$ cat src/rtl/port_stream_bridge.sv
`default_nettype none
// ============================================================================
//  Module      : port_stream_bridge
//  Description : External-side endpoint of the core's memory-mapped ports.
//                Software writes a word on cpuDataOut, then flips the request
//                toggle in cpuCtrlOut[0]. The word is queued in a FIFO and
//                offered downstream as a first-word-fall-through valid/ready
//                stream. Handshake and FIFO state are reported on cpuStatusIn.
//  Ports       : clock, reset (async, active-high)
//                cpuDataOut  [31:0] in  word to enqueue
//                cpuCtrlOut  [31:0] in  [0] request toggle, [1] flush level
//                cpuStatusIn [31:0] out [0] ackT, [1] full, [2] empty,
//                                       [15:8] count, other bits 0
//                streamData  [31:0] out FIFO head word (0 when empty)
//                streamValid        out head word valid
//                streamReady        in  downstream accepts head word
//  Revision    : 1.0  initial release
// ============================================================================
module port_stream_bridge #(
  parameter int FIFO_DEPTH_LOG2 = 3  // depth = 2**FIFO_DEPTH_LOG2, 1..7
) (
  input  logic        clock,
  input  logic        reset,
  input  logic [31:0] cpuDataOut,
  input  logic [31:0] cpuCtrlOut,
  output logic [31:0] cpuStatusIn,
  output logic [31:0] streamData,
  output logic        streamValid,
  input  logic        streamReady
);

  localparam int                       DEPTH     = 1 << FIFO_DEPTH_LOG2;
  localparam logic [FIFO_DEPTH_LOG2:0] DEPTH_CNT = (FIFO_DEPTH_LOG2 + 1)'(DEPTH);
  localparam logic [FIFO_DEPTH_LOG2-1:0] PTR_ONE = FIFO_DEPTH_LOG2'(1);
  localparam logic [FIFO_DEPTH_LOG2:0]   CNT_ONE = (FIFO_DEPTH_LOG2 + 1)'(1);

  logic [31:0]                mem [DEPTH];
  logic [FIFO_DEPTH_LOG2-1:0] wr_ptr_q, wr_ptr_d;
  logic [FIFO_DEPTH_LOG2-1:0] rd_ptr_q, rd_ptr_d;
  logic [FIFO_DEPTH_LOG2:0]   count_q,  count_d;
  logic                       ack_q,    ack_d;

  logic w_req_pending;
  logic w_flush;
  logic w_pop;
  logic w_slot_free;
  logic w_push;
  logic w_full;
  logic w_empty;
  logic w_unused_ctrl;

  assign w_flush       = cpuCtrlOut[1];
  assign w_req_pending = cpuCtrlOut[0] != ack_q;
  assign w_empty       = (count_q == '0);
  assign w_full        = (count_q == DEPTH_CNT);

  // Flush wins over any pop: the FIFO is cleared instead of advanced.
  assign w_pop         = !w_empty && streamReady && !w_flush;
  // A full FIFO still has room when the head leaves on this same edge.
  assign w_slot_free   = !w_full || w_pop;
  assign w_push        = w_req_pending && !w_flush && w_slot_free;

  // Upper control bits carry no meaning for this bridge.
  assign w_unused_ctrl = ^cpuCtrlOut[31:2];

  always_comb begin
    wr_ptr_d = wr_ptr_q;
    rd_ptr_d = rd_ptr_q;
    count_d  = count_q;
    ack_d    = ack_q;
    if (w_flush) begin
      wr_ptr_d = '0;
      rd_ptr_d = '0;
      count_d  = '0;
    end else begin
      if (w_push) begin
        wr_ptr_d = wr_ptr_q + PTR_ONE;
        ack_d    = ~ack_q;
      end
      if (w_pop) begin
        rd_ptr_d = rd_ptr_q + PTR_ONE;
      end
      case ({w_push, w_pop})
        2'b10:   count_d = count_q + CNT_ONE;
        2'b01:   count_d = count_q - CNT_ONE;
        default: count_d = count_q;
      endcase
    end
  end

  always_ff @(posedge clock or posedge reset) begin
    if (reset) begin
      wr_ptr_q <= '0;
      rd_ptr_q <= '0;
      count_q  <= '0;
      ack_q    <= 1'b0;
    end else begin
      wr_ptr_q <= wr_ptr_d;
      rd_ptr_q <= rd_ptr_d;
      count_q  <= count_d;
      ack_q    <= ack_d;
    end
  end

  // Storage is deliberately not reset; pointers and count define validity.
  always_ff @(posedge clock) begin
    if (w_push) begin
      mem[wr_ptr_q] <= cpuDataOut;
    end
  end

  assign streamValid = !w_empty;
  // Gate the head so an empty FIFO shows zero rather than stale storage.
  assign streamData  = w_empty ? 32'h0 : mem[rd_ptr_q];
  assign cpuStatusIn = {16'h0, 8'(count_q), 5'b0, w_empty, w_full, ack_q};

endmodule
`default_nettype wire

$ cat config.mk
export PLATFORM = asap7
export DESIGN_NAME = port_stream_bridge
export DESIGN_NICKNAME = d
export VERILOG_FILES = /design/src/rtl/port_stream_bridge.sv
export SDC_FILE = /design/constraint.sdc
export NUM_CORES = 1
export LEC_CHECK = 0
export BUFFER_PORTS_ARGS = -buffer_cell BUFx2_ASAP7_75t_R
export CAP_MARGIN = 20
export CORE_MARGIN = 1
export CORE_UTILIZATION = 44
export CORNER = TC
export CTS_CLUSTER_DIAMETER = 50
export DETAILED_ROUTE_END_ITERATION = 16
export GPL_ROUTABILITY_DRIVEN = 0
export SYNTH_ARGS = -nofsm -noshare
export SYNTH_HDL_FRONTEND = slang
export SYNTH_SLANG_ARGS = --single-unit
export TNS_END_PERCENT = 30
$ cat constraint.sdc
# times in ps, capacitances in fF
create_clock -name clock -period 412 [get_ports clock]
set_input_delay 61.8 -clock clock [delete_from_list [all_inputs] [get_ports clock]]
set_output_delay 61.8 -clock clock [all_outputs]
set_load 2 [all_outputs]
Word-level counts from Yosys, hierarchy flattened
Memory sizes are Yosys's and may differ from the RTL's. Cells that the tools add are included.

Add/subtract/negate cells: 4. Equal/unequal tests: 4. Multiplexer cells: 9. Bitwise operators: 2. Reduce and logical (&&, ||, !) cells: 13.

Operator list (number): $mux 32 (1); $mux 3 (4); $pmux 4 s2 (1); $add 3x1->3 const B (2); $add 4x1->4 const B (1); $eq 4x4->1 const B (1); $logic_and 1x1->1 (4); $logic_not 4->1 (1); $mux 4 (1); $reduce_bool 2->1 (2); $sub 4x1->4 const B (1); $logic_not 1->1 (3); $reduce_bool 3->1 (1); $eq 2x1->1 const B (1); $eq 2x2->1 const B (1); $mux 1 (2); $not 1->1 (2); $reduce_and 2->1 (1); $logic_or 1x1->1 (1); $ne 1x1->1 (1).

Bits in registers: 11. Bits in writable memories: 256. Bits of input ports: 67. Output and inout port bits: 65. Word-level logic and storage cells: 37. Memories kept: 1.

Memory list: mem (words 8, width 32, read ports 1, clocked after Yosys merged registers in 0, wr ports 1, RTL line 37) `logic [31:0] mem [DEPTH];`.

Logic depth before layout (Yosys ltp)
Gate-level depths: netlist (run 1).

Depth in word-level cells: 9. Gate-level depth with buffers: 9. Gate-level depth less buffers: 8.

Least setup slack after synthesis (run 1)
No wires, ideal clock.

Path kind: reg2reg. Start: register count_q[2]. End: register count_q[2]. Data arrival time: 308.4 ps. Path slack: 95.4 ps. Stages on the path, launching flop included: 10. Path buffers: 1. Clock period less this slack: 316.6 ps. Cell sequence: DFFASRHQNx1 > AND4x1 > BUFx2 > OR3x1 > NOR2x1 > FAx1 > AND4x1 > AO32x1 > XNOR2x2 > AND2x2.

Longest elaborated chain between the ends: 9.

RTL lines: start: declaration (RTL line 40) `logic [FIFO_DEPTH_LOG2:0] count_q, count_d;`; start signal: assignment (RTL line 100) `count_q <= count_d;`; $logic_not 4->1 * (RTL line 54) `assign w_empty = (count_q == '0);`; named net w_empty (RTL line 49) `logic w_empty;`; $logic_not 1->1 * (RTL line 58) `assign w_pop = !w_empty && streamReady && !w_flush;`; $logic_and 1x1->1 * (2 in series) (RTL line 58); $logic_or 1x1->1 (RTL line 60) `assign w_slot_free = !w_full || w_pop;`; $logic_and 1x1->1 (RTL line 61) `assign w_push = w_req_pending && !w_flush && w_slot_free;`; $eq 2x1->1 / $eq 2x2->1 (equally long branches) (RTL line 83) `case ({w_push, w_pop})`; $pmux 4 s2 (RTL line 83); $mux 4 (RTL line 71) `if (w_flush) begin`.

The timed path passes the listed nets; every way through them passes the cells marked *. A chain may end at the register's enable or synchronous reset.

Worst setup path in the final report (run 1)
Start: register rd_ptr_q[0]. End: output port streamData[7].

Longest elaborated chain between the ends: 2.

RTL lines: start: declaration (RTL line 39) `logic [FIFO_DEPTH_LOG2-1:0] rd_ptr_q, rd_ptr_d;`; start signal: assignment (RTL line 99) `rd_ptr_q <= rd_ptr_d;`; $mem_v2 8x32; $mux 32 (RTL line 114) `assign streamData = w_empty ? 32'h0 : mem[rd_ptr_q];`; end: declaration (RTL line 27) `output logic [31:0] streamData,`.

No other way between the ends.

==> flow_metrics.tcl, run 1 <==
set metrics [dict create \
    crit_fanout 7 \
    hold_viol_final 0 \
    power_density_mw_per_mm2 15900 \
    seqCellArea_um2 78.8 \
    cts_tree "built" \
    area_growth_syn_to_layout_pct 10.3 \
    hp-start "cpuDataOut[2]" \
    irDropWorstVdd_uv 4050 \
    synth_cell_types 32 \
    overflow 0 \
    yosysSeqAreaShare 0.423 \
    multi_input_area_um2 88.5 \
    final_common_cell "DFFHQNx1" \
    grt_max_degree 65 \
    crit_path_start_kind "flop" \
    status "finished, violations left" \
    finalCritPeriodShare 1.02 \
    reg2reg_slack_ps 69 \
    startpoint "rd_ptr_q[0]$_DFFE_PP0P_" \
    violations "negative setup slack" \
    syn-cell-area_um2 186 \
    postRouteAntennaNets 0 \
    final_cell_mix "256 x DFFHQNx1, 254 x NAND2x1, 143 x INVx1" \
    fp.dieW_um 22.6 \
    fin_nets 1635 \
    synth-simple-area-share 0.244 \
    cp.required_ps 350 \
    num_rows 75 \
    ctsHtreeMaxLevel 2 \
    dieArea_um2 509 \
    hold_path_depth 3 \
    arrival_ps 359 \
    r2r-start "count_q[0]$_DFFE_PP0P_" \
    fillers 2154 \
    slew_violations 0 \
    drcViolationCount 0 \
    dr.pass1.iters 4 \
    worstReg2RegEnd "mem[4][20]$_DFFE_PP_" \
    grt_pass1_vias 11300 \
    synth_adder_area_share 0.00110 \
    core_um2 416 \
    cts.sinks 267 \
    p_leak_nw 194 \
    slew_headroom 0.528 \
    diodes 0 \
    drv_cap 0 \
    whs_ps 17.0 \
    grt_pass1_wl_um 5950 \
    synth_comb_area_leader "simple AND/OR/NAND/NOR gates" \
    worst_pin_slew_ps 151 \
    netlist_instances 1472 \
    synth_warnings 1 \
    critPathKind "flop to output port" \
    via_count 12600 \
    fmax_ghz 2.37 \
    finalClockSkew_ps 6.10 \
    grt_usage 0.0911 \
    wirelength_um 3920 \
    dp_hpwl_um 2000 \
    clk_pin_slew_ps 15 \
    crit_path_end_kind "output port" \
    io_buffers 76 \
    clk_latency_ps 96 \
    cts_made_buffers 35 \
    pre_cts_slack_ps 71.0 \
    ys_ff_latch 267 \
    initialDrtViolationCount 238 \
    top_level_ports 132 \
    min_path_type "input port to flop" \
    drt-vias-per-instance 7.26 \
    rsz0062_at_grt "true" \
    drive_above_1_share 0.356 \
    clockRootBuffer "BUFx4" \
    die_y_um 22.6 \
    routedWlPerCell_um 2.25 \
    hold_end "mem[2][2]$_DFFE_PP_" \
    finalSetupViolCount 21 \
    r2r_cells 7 \
    fin_crit_ps 421 \
    syn_avg_cell_area_um2 0.126 \
    initial_core_util 0.448 \
    clockBufferDepth 3 \
    synth-xor-area-share 0.00775 \
    fin_ws_ps -9.08 \
    synth_compound_area_frac 0.221 \
]
worst max-delay path, cell delays in order (launching register included):
cell,delay (ps)
DFFASRHQNx1,63
BUFx3,29
BUFx12f,24
BUFx4f,26
NAND2x1,10
OA211x2,35
OR3x1,29
AND3x2,21
BUFx3,20
sequential cells by signal (all words and copies together) (netlist names):
name,count
mem,256
count_q,4
rd_ptr_q,3
wr_ptr_q,3
ack_q,1
timing repair:
item,CTS,global route
pin swaps,1,4
resized for setup,61,26
gates cloned,11,5
endpoints found under the setup margin,33,32
setup buffers,8,0
hold buffers,37,0
hold endpoints to repair,231,0
synth_stat cells, drive strengths merged:
cell | number | area (um2)
NAND2 | 259 | 22.7
DFFHQN | 256 | 74.6
INV | 144 | 6.30
BUF | 141 | 12.7
AO21 | 129 | 12.1
OA211 | 129 | 15.0
OA21 | 129 | 13.2
NOR2 | 102 | 8.92
AND3 | 68 | 6.07
OR3 | 67 | 5.86
DFFASRHQN | 11 | 4.17
AND2 | 8 | 0.700
XNOR2 | 8 | 1.28
OR4 | 6 | 0.612
AND4 | 4 | 0.423
AOI211 | 2 | 0.350
AO211 | 1 | 0.233
AO32 | 1 | 0.117
AOI21 | 1 | 0.117
FA | 1 | 0.204
OR2 | 1 | 0.0875
OR5 | 1 | 0.117
TIEHI | 1 | 0.0437
TIELO | 1 | 0.0437
XOR2 | 1 | 0.160
report_power, final:
part | switching (mW) | leakage, nW | total, mW | internal [mW]
registers | 0.154 | 58.4 | 1.27 | 1.12
clock network | 0.280 | 11.1 | 0.656 | 0.376
logic | 0.577 | 124 | 1.34 | 0.759
total | 1.01 | 194 | 3.26 | 2.25
cells by family after synthesis:
family,after synthesis
xor gates and xnor gates,9
and+or+nand+nor,516
other,2
DFF,267
buffers and inverters,285
adders and majority gates,1
AOI/OAI and AO/OA,392
worst max-delay path by stage:
stage | slack (ps) | to
after floorplan | 95 | count_q[2]$_DFFE_PP0P_
after global placement | 72 | streamData[7]
after detailed placement | 71 | streamData[7]
after CTS | -8 | streamData[31]
after global routing | -25 | streamData[19]
final | -9 | streamData[7]
layer usage:
metal  routed length [um]  vias to the layer above  global-route usage
M7                      0                        -                   0
M6                      0                        0                   0
M5                    102                        0              0.0188
M4                    314                      105              0.0256
M3                   1800                      545               0.176
M2                   1700                     6985               0.225
M1                      -                     4985                   -
metrics by stage:
stage | instances | util | cell area [um2] | TNS, ps | total power [mW]
after floorplan | 1506 | - | 188 | 0 | 2.32
after global placement | 1619 | 0.453 | 188 | 0 | 2.48
after detailed placement | 1619 | 0.453 | 188 | 0 | 2.48
after CTS | 1734 | 0.490 | 204 | -133 | 3.24
after global routing | 1739 | 0.494 | 205 | -644 | 3.38
final | 1739 | 0.494 | 205 | -96.1 | 3.26
final cells by class:
type,instances,share of cell area
clock inverters,1,0.000355
clock buffers,58,0.0413
well taps,150,0.0213
flip-flops and latches,267,0.384
tie cells,36,0.00767
multi-input cells,918,0.431
repair buffers,165,0.0834
inverters,144,0.0309
Note: power is estimated with default switching activity, not from simulation.
==> inputs of run 2 (changes only) <==
--- a/config.mk
+++ b/config.mk
@@ -13,6 +13,7 @@
 export CTS_CLUSTER_DIAMETER = 50
 export DETAILED_ROUTE_END_ITERATION = 16
 export GPL_ROUTABILITY_DRIVEN = 0
+export SETUP_SLACK_MARGIN = 20.0
 export SYNTH_ARGS = -nofsm -noshare
 export SYNTH_HDL_FRONTEND = slang
 export SYNTH_SLANG_ARGS = --single-unit
==> run 2 against run 1 <==
The flow still finishes with violations (negative setup slack). Routed wire length is essentially flat. Total power is essentially flat. Combinational power is essentially flat. Global-route usage is the same. Design area is essentially flat. First-iteration DRC count shrank 5.0%. Non-clock buffer count is the same. Worst setup slack gained 0.40 ps. Register-to-register slack is essentially flat. Die area is the same. Critical endpoint unchanged.
==> flow_metrics.tcl, run 2 (same netlist as run 1, synthesis figures left out) <==
set metrics [dict create \
    clk_latency_ps 96 \
    fillers 2153 \
    drv_cap 0 \
    clk_pin_slew_ps 15 \
    largestRegisters "mem x256, count_q x4" \
    irDropWorstVdd_uv 4200 \
    clockRootBuffer "BUFx4" \
    hp-start "cpuDataOut[2]" \
    drive_above_1_share 0.357 \
    routedWlPerCell_um 2.25 \
    hold_path_depth 3 \
    slew_violations 0 \
    hold_viol_final 0 \
    r2r_cells 7 \
    fp.dieW_um 22.6 \
    initial_core_util 0.448 \
    area_growth_syn_to_layout_pct 10.3 \
    p_leak_nw 194 \
    postPlaceCellArea_um2 188 \
    cts.sinks 267 \
    grt_pass1_vias 11300 \
    fmax_ghz 2.38 \
    clockBufferDepth 3 \
    core_um2 416 \
    worstReg2RegEnd "mem[4][20]$_DFFE_PP_" \
    placed_cells_incl_taps 1619 \
    fin_area_um2 205 \
    drt-vias-per-instance 7.25 \
    finalSetupViolCount 21 \
    cts_made_buffers 35 \
    diodes 0 \
    crit_fanout 7 \
    startpoint "rd_ptr_q[0]$_DFFE_PP0P_" \
    num_rows 75 \
    postRouteAntennaNets 0 \
    via_count 12600 \
    r2r-start "count_q[0]$_DFFE_PP0P_" \
    largest_reg_flops 256 \
    cp.required_ps 350 \
    final_common_cell "DFFHQNx1" \
    arrival_ps 359 \
    whs_ps 17.0 \
    hold_end "mem[2][2]$_DFFE_PP_" \
    crit_path_end_kind "output port" \
    fin_crit_ps 421 \
    violations "negative setup slack" \
    grt_max_degree 65 \
    die_y_um 22.6 \
    grt_pass1_wl_um 5950 \
    utilization 0.494 \
    cts_tree "built" \
    dp_hpwl_um 2000 \
    dieArea_um2 509 \
    ctsHtreeMaxLevel 2 \
    io_buffers 76 \
    finalClockSkew_ps 6.23 \
    drcViolationCount 0 \
    dr.pass1.iters 4 \
    fin_cells 1739 \
    status "finished, violations left" \
    fin_nets 1635 \
    overflow 0 \
    worst_pin_slew_ps 151 \
    crit_path_start_kind "flop" \
    min_path_type "input port to flop" \
    rsz0062_at_grt "true" \
    final_cell_mix "256 x DFFHQNx1, 254 x NAND2x1, 143 x INVx1" \
    initialDrtViolationCount 226 \
    top_register "mem" \
    slew_headroom 0.527 \
    power_density_mw_per_mm2 15900 \
    critPathKind "flop to output port" \
    finalCritPeriodShare 1.02 \
    grt_usage 0.0911 \
    wirelength_um 3910 \
    reg2reg_slack_ps 68 \
    fin_ws_ps -8.68 \
    top_level_ports 132 \
]
run 2: how the worst max path moves through the flow:
stage / slack, ps / cells past startpoint / to
after floorplan: 95 / 9 / count_q[2]$_DFFE_PP0P_
after global placement: 72 / 5 / streamData[7]
after detailed placement: 71 / 5 / streamData[7]
after CTS: -8 / 8 / streamData[31]
after global routing: -24 / 8 / streamData[19]
final: -9 / 8 / streamData[7]
run 2: worst max-delay path, cell delays in order (launching register included):
cell,delay (ps)
DFFASRHQNx1,63
BUFx3,29
BUFx12f,24
BUFx4f,26
NAND2x1,10
OA211x2,35
OR3x1,29
AND3x2,21
BUFx3,20
run 2: what timing repair did:
action	4_1_cts	5_1_grt
gates cloned	11	5
hold endpoints to repair	231	0
setup buffers	8	0
hold buffers	37	0
setup endpoints to repair	33	33
resized for setup	61	28
pin swaps	1	5
run 2: routing by layer:
layer  up-vias  track usage  wire length, um
M7           -            0                0
M6           0            0                0
M5           0       0.0188              102
M4         103       0.0256              310
M3         547        0.176             1800
M2        6970        0.225             1700
M1        4985            -                -
run 2: through the flow:
step / worst slack (ps) / TNS, ps / power [mW]
finish: -8.68 / -89.2 / 3.27
global route: -24.4 / -640 / 3.38
CTS: -8.13 / -133 / 3.24
detailed placement: 71.0 / 0 / 2.48
global placement: 72.4 / 0 / 2.48
floorplan: 95.4 / 0 / 2.32
run 2: where the power goes:
group	internal, mW	switching (mW)
Clock	0.376	0.280
Combinational	0.760	0.577
Sequential	1.12	0.154
Total	2.25	1.01
run 2: cell type report:
type,instances,area [um2],area share
well taps,150,4.37,0.0213
multi-input cells,918,88.5,0.431
flip-flops and latches,267,78.8,0.384
clock buffers,58,8.47,0.0412
inverters,144,6.34,0.0309
clock inverters,1,0.0729,0.000355
repair buffers,165,17.2,0.0836
tie cells,36,1.57,0.00767
==> inputs of run 3 (changes only) <==
--- a/config.mk
+++ b/config.mk
@@ -13,6 +13,7 @@
 export CTS_CLUSTER_DIAMETER = 50
 export DETAILED_ROUTE_END_ITERATION = 16
 export GPL_ROUTABILITY_DRIVEN = 0
+export RECOVER_POWER = 25
 export SETUP_SLACK_MARGIN = 20.0
 export SYNTH_ARGS = -nofsm -noshare
 export SYNTH_HDL_FRONTEND = slang
==> run 3 against run 2 <==
The run still ends with negative setup slack unresolved. Worst hold slack hardly changed. Via count hardly changed. First-iteration DRC count is the same. Register-to-register slack is essentially flat. Clock skew about the same. Fmax is essentially flat. Global-route usage did not move. Clock power is essentially flat. Worst setup slack is essentially flat. Flip-flop and latch count is the same. Die area unchanged. Count of clock-buffer cells in the layout did not move. Largest cell class unchanged.
==> flow_metrics.tcl, run 3 (same netlist as run 1, synthesis figures left out) <==
set metrics [dict create \
    status "finished, violations left" \
    violations "negative setup slack" \
    top_register "mem" \
    wirelength_um 3920 \
    finalClockSkew_ps 6.23 \
    crit_fanout 7 \
    worst_pin_slew_ps 151 \
    num_rows 75 \
    drive_above_1_share 0.356 \
    wl_m3_um 1800 \
    hold_end "mem[2][2]$_DFFE_PP_" \
    area_growth_syn_to_layout_pct 10.3 \
    grt_pass1_vias 11300 \
    wl_m4_um 310 \
    power_density_mw_per_mm2 15900 \
    crit_path_start_kind "flop" \
    grt_usage 0.0911 \
    initialDrtViolationCount 226 \
    crit_path_end_kind "output port" \
    finalCritPeriodShare 1.02 \
    fp.dieW_um 22.6 \
    diodes 0 \
    dp_hpwl_um 2000 \
    largestRegisters "mem x256, count_q x4" \
    fmax_ghz 2.38 \
    clockBufferDepth 3 \
    routedWlPerCell_um 2.25 \
    worst_path_max_delay_cell "DFFASRHQNx1" \
    clockRootBuffer "BUFx4" \
    initial_core_util 0.448 \
    hold_path_depth 3 \
    worstPathBufferInverterCount 4 \
    critical-path-top-delay-family "buffers and inverters" \
    overflow 0 \
    cp.depth 8 \
    fin_nets 1635 \
    slew_headroom 0.527 \
    largest_reg_flops 256 \
    arrival_ps 359 \
    cts_tree "built" \
    critPathKind "flop to output port" \
    fin_ws_ps -8.69 \
    drcViolationCount 0 \
    grt_max_degree 65 \
    irDropWorstVdd_uv 4200 \
    postRouteAntennaNets 0 \
    r2r_cells 7 \
    p_leak_nw 194 \
    clk_pin_slew_ps 15 \
    min_path_type "input port to flop" \
    core_um2 416 \
    clk_latency_ps 96 \
    cp_common_cell "BUFx3" \
    top_level_ports 132 \
    tns_ps -89.2 \
    cpPeakStageDelay_ps 63 \
    cp.required_ps 350 \
    rsz0062_at_grt "true" \
    ctsHtreeMaxLevel 2 \
    grt_pass1_wl_um 5950 \
    io_buffers 76 \
    reg2reg_slack_ps 70 \
    postPlaceCellArea_um2 188 \
    hp-start "cpuDataOut[2]" \
    r2r-start "count_q[0]$_DFFE_PP0P_" \
    drv_cap 0 \
    slew_violations 0 \
    via_count 12600 \
    wl_m2_um 1700 \
    final_common_cell "DFFHQNx1" \
    hold_viol_final 0 \
    die_y_um 22.6 \
    drt-vias-per-instance 7.25 \
    finalSetupViolCount 21 \
    final_cell_mix "256 x DFFHQNx1, 254 x NAND2x1, 143 x INVx1" \
    worstReg2RegEnd "mem[4][20]$_DFFE_PP_" \
    fin_area_um2 205 \
    dieArea_um2 509 \
    crit_chain "BUFx3 > BUFx12f > BUFx4f > NAND2x1 > OA211x2 > OR3x1 > AND3x2 > BUFx3" \
    fin_crit_ps 421 \
    dr.pass1.iters 4 \
    cts_made_buffers 35 \
    cts.sinks 267 \
]
## run 3: cell types whose count changed in the layout (fill, tap and decap cells not counted)
cell / delta
AND4x1: +1
AND4x2: -1
## run 3: worst max-delay path by stage
stage,endpoint,slack (ps),start
global placement,streamData[7],72,count_q[2]$_DFFE_PP0P_
finish,streamData[7],-9,rd_ptr_q[0]$_DFFE_PP0P_
floorplan,count_q[2]$_DFFE_PP0P_,95,count_q[2]$_DFFE_PP0P_
CTS,streamData[31],-8,rd_ptr_q[0]$_DFFE_PP0P_
global route,streamData[19],-24,rd_ptr_q[0]$_DFFE_PP0P_
detailed placement,streamData[7],71,count_q[2]$_DFFE_PP0P_
## run 3: timing repair
item                                    in CTS  in global routing
resized for setup                           61                 28
hold buffers                                37                  0
endpoints found under the setup margin      33                 33
pin swaps                                    1                  5
setup buffers                                8                  0
endpoints found under the hold margin      231                  0
gates cloned                                11                  5
## run 3: worst min-delay path, cell delays in order
cell and delay [ps]:
BUFx2 15, BUFx2 25, AO21x1 24
## run 3: cell type report
class | count | area (um2)
Clock inverter | 1 | 0.0729
Timing Repair Buffer | 165 | 17.2
Tap cell | 150 | 4.37
Sequential cell | 267 | 78.8
Tie cell | 36 | 1.57
Multi-Input combinational cell | 918 | 88.5
Fill cell | 2154 | 210
Clock buffer | 58 | 8.47
Inverter | 144 | 6.34
## run 3: metrics by stage
step / std cells / total power [mW] / setup WS, ps / hold WS, ps / utilization
2_1_floorplan: 1506 / 2.32 / 95.4 / 63.3 / -
3_3_place_gp: 1619 / 2.48 / 72.4 / 64.6 / 0.453
3_5_place_dp: 1619 / 2.48 / 71.0 / 64.6 / 0.453
4_1_cts: 1734 / 3.24 / -8.13 / 10.7 / 0.490
5_1_grt: 1739 / 3.38 / -24.4 / 9.02 / 0.494
6_report: 1739 / 3.26 / -8.69 / 17.0 / 0.494
## run 3: power breakdown
part	total (mW)	switching, mW	internal [mW]	leakage (nW)
sequential	1.27	0.154	1.12	58.4
combinational	1.34	0.577	0.760	124
clock	0.656	0.280	0.376	11.1
## run 3: per-layer routing
metal	track usage	part of all wire	up-vias
M1	-	-	4985
M2	0.225	0.43	6970
M3	0.176	0.46	550
M4	0.0256	0.079	103
M5	0.0188	0.026	0
M6	0	0	0
M7	0	0	-
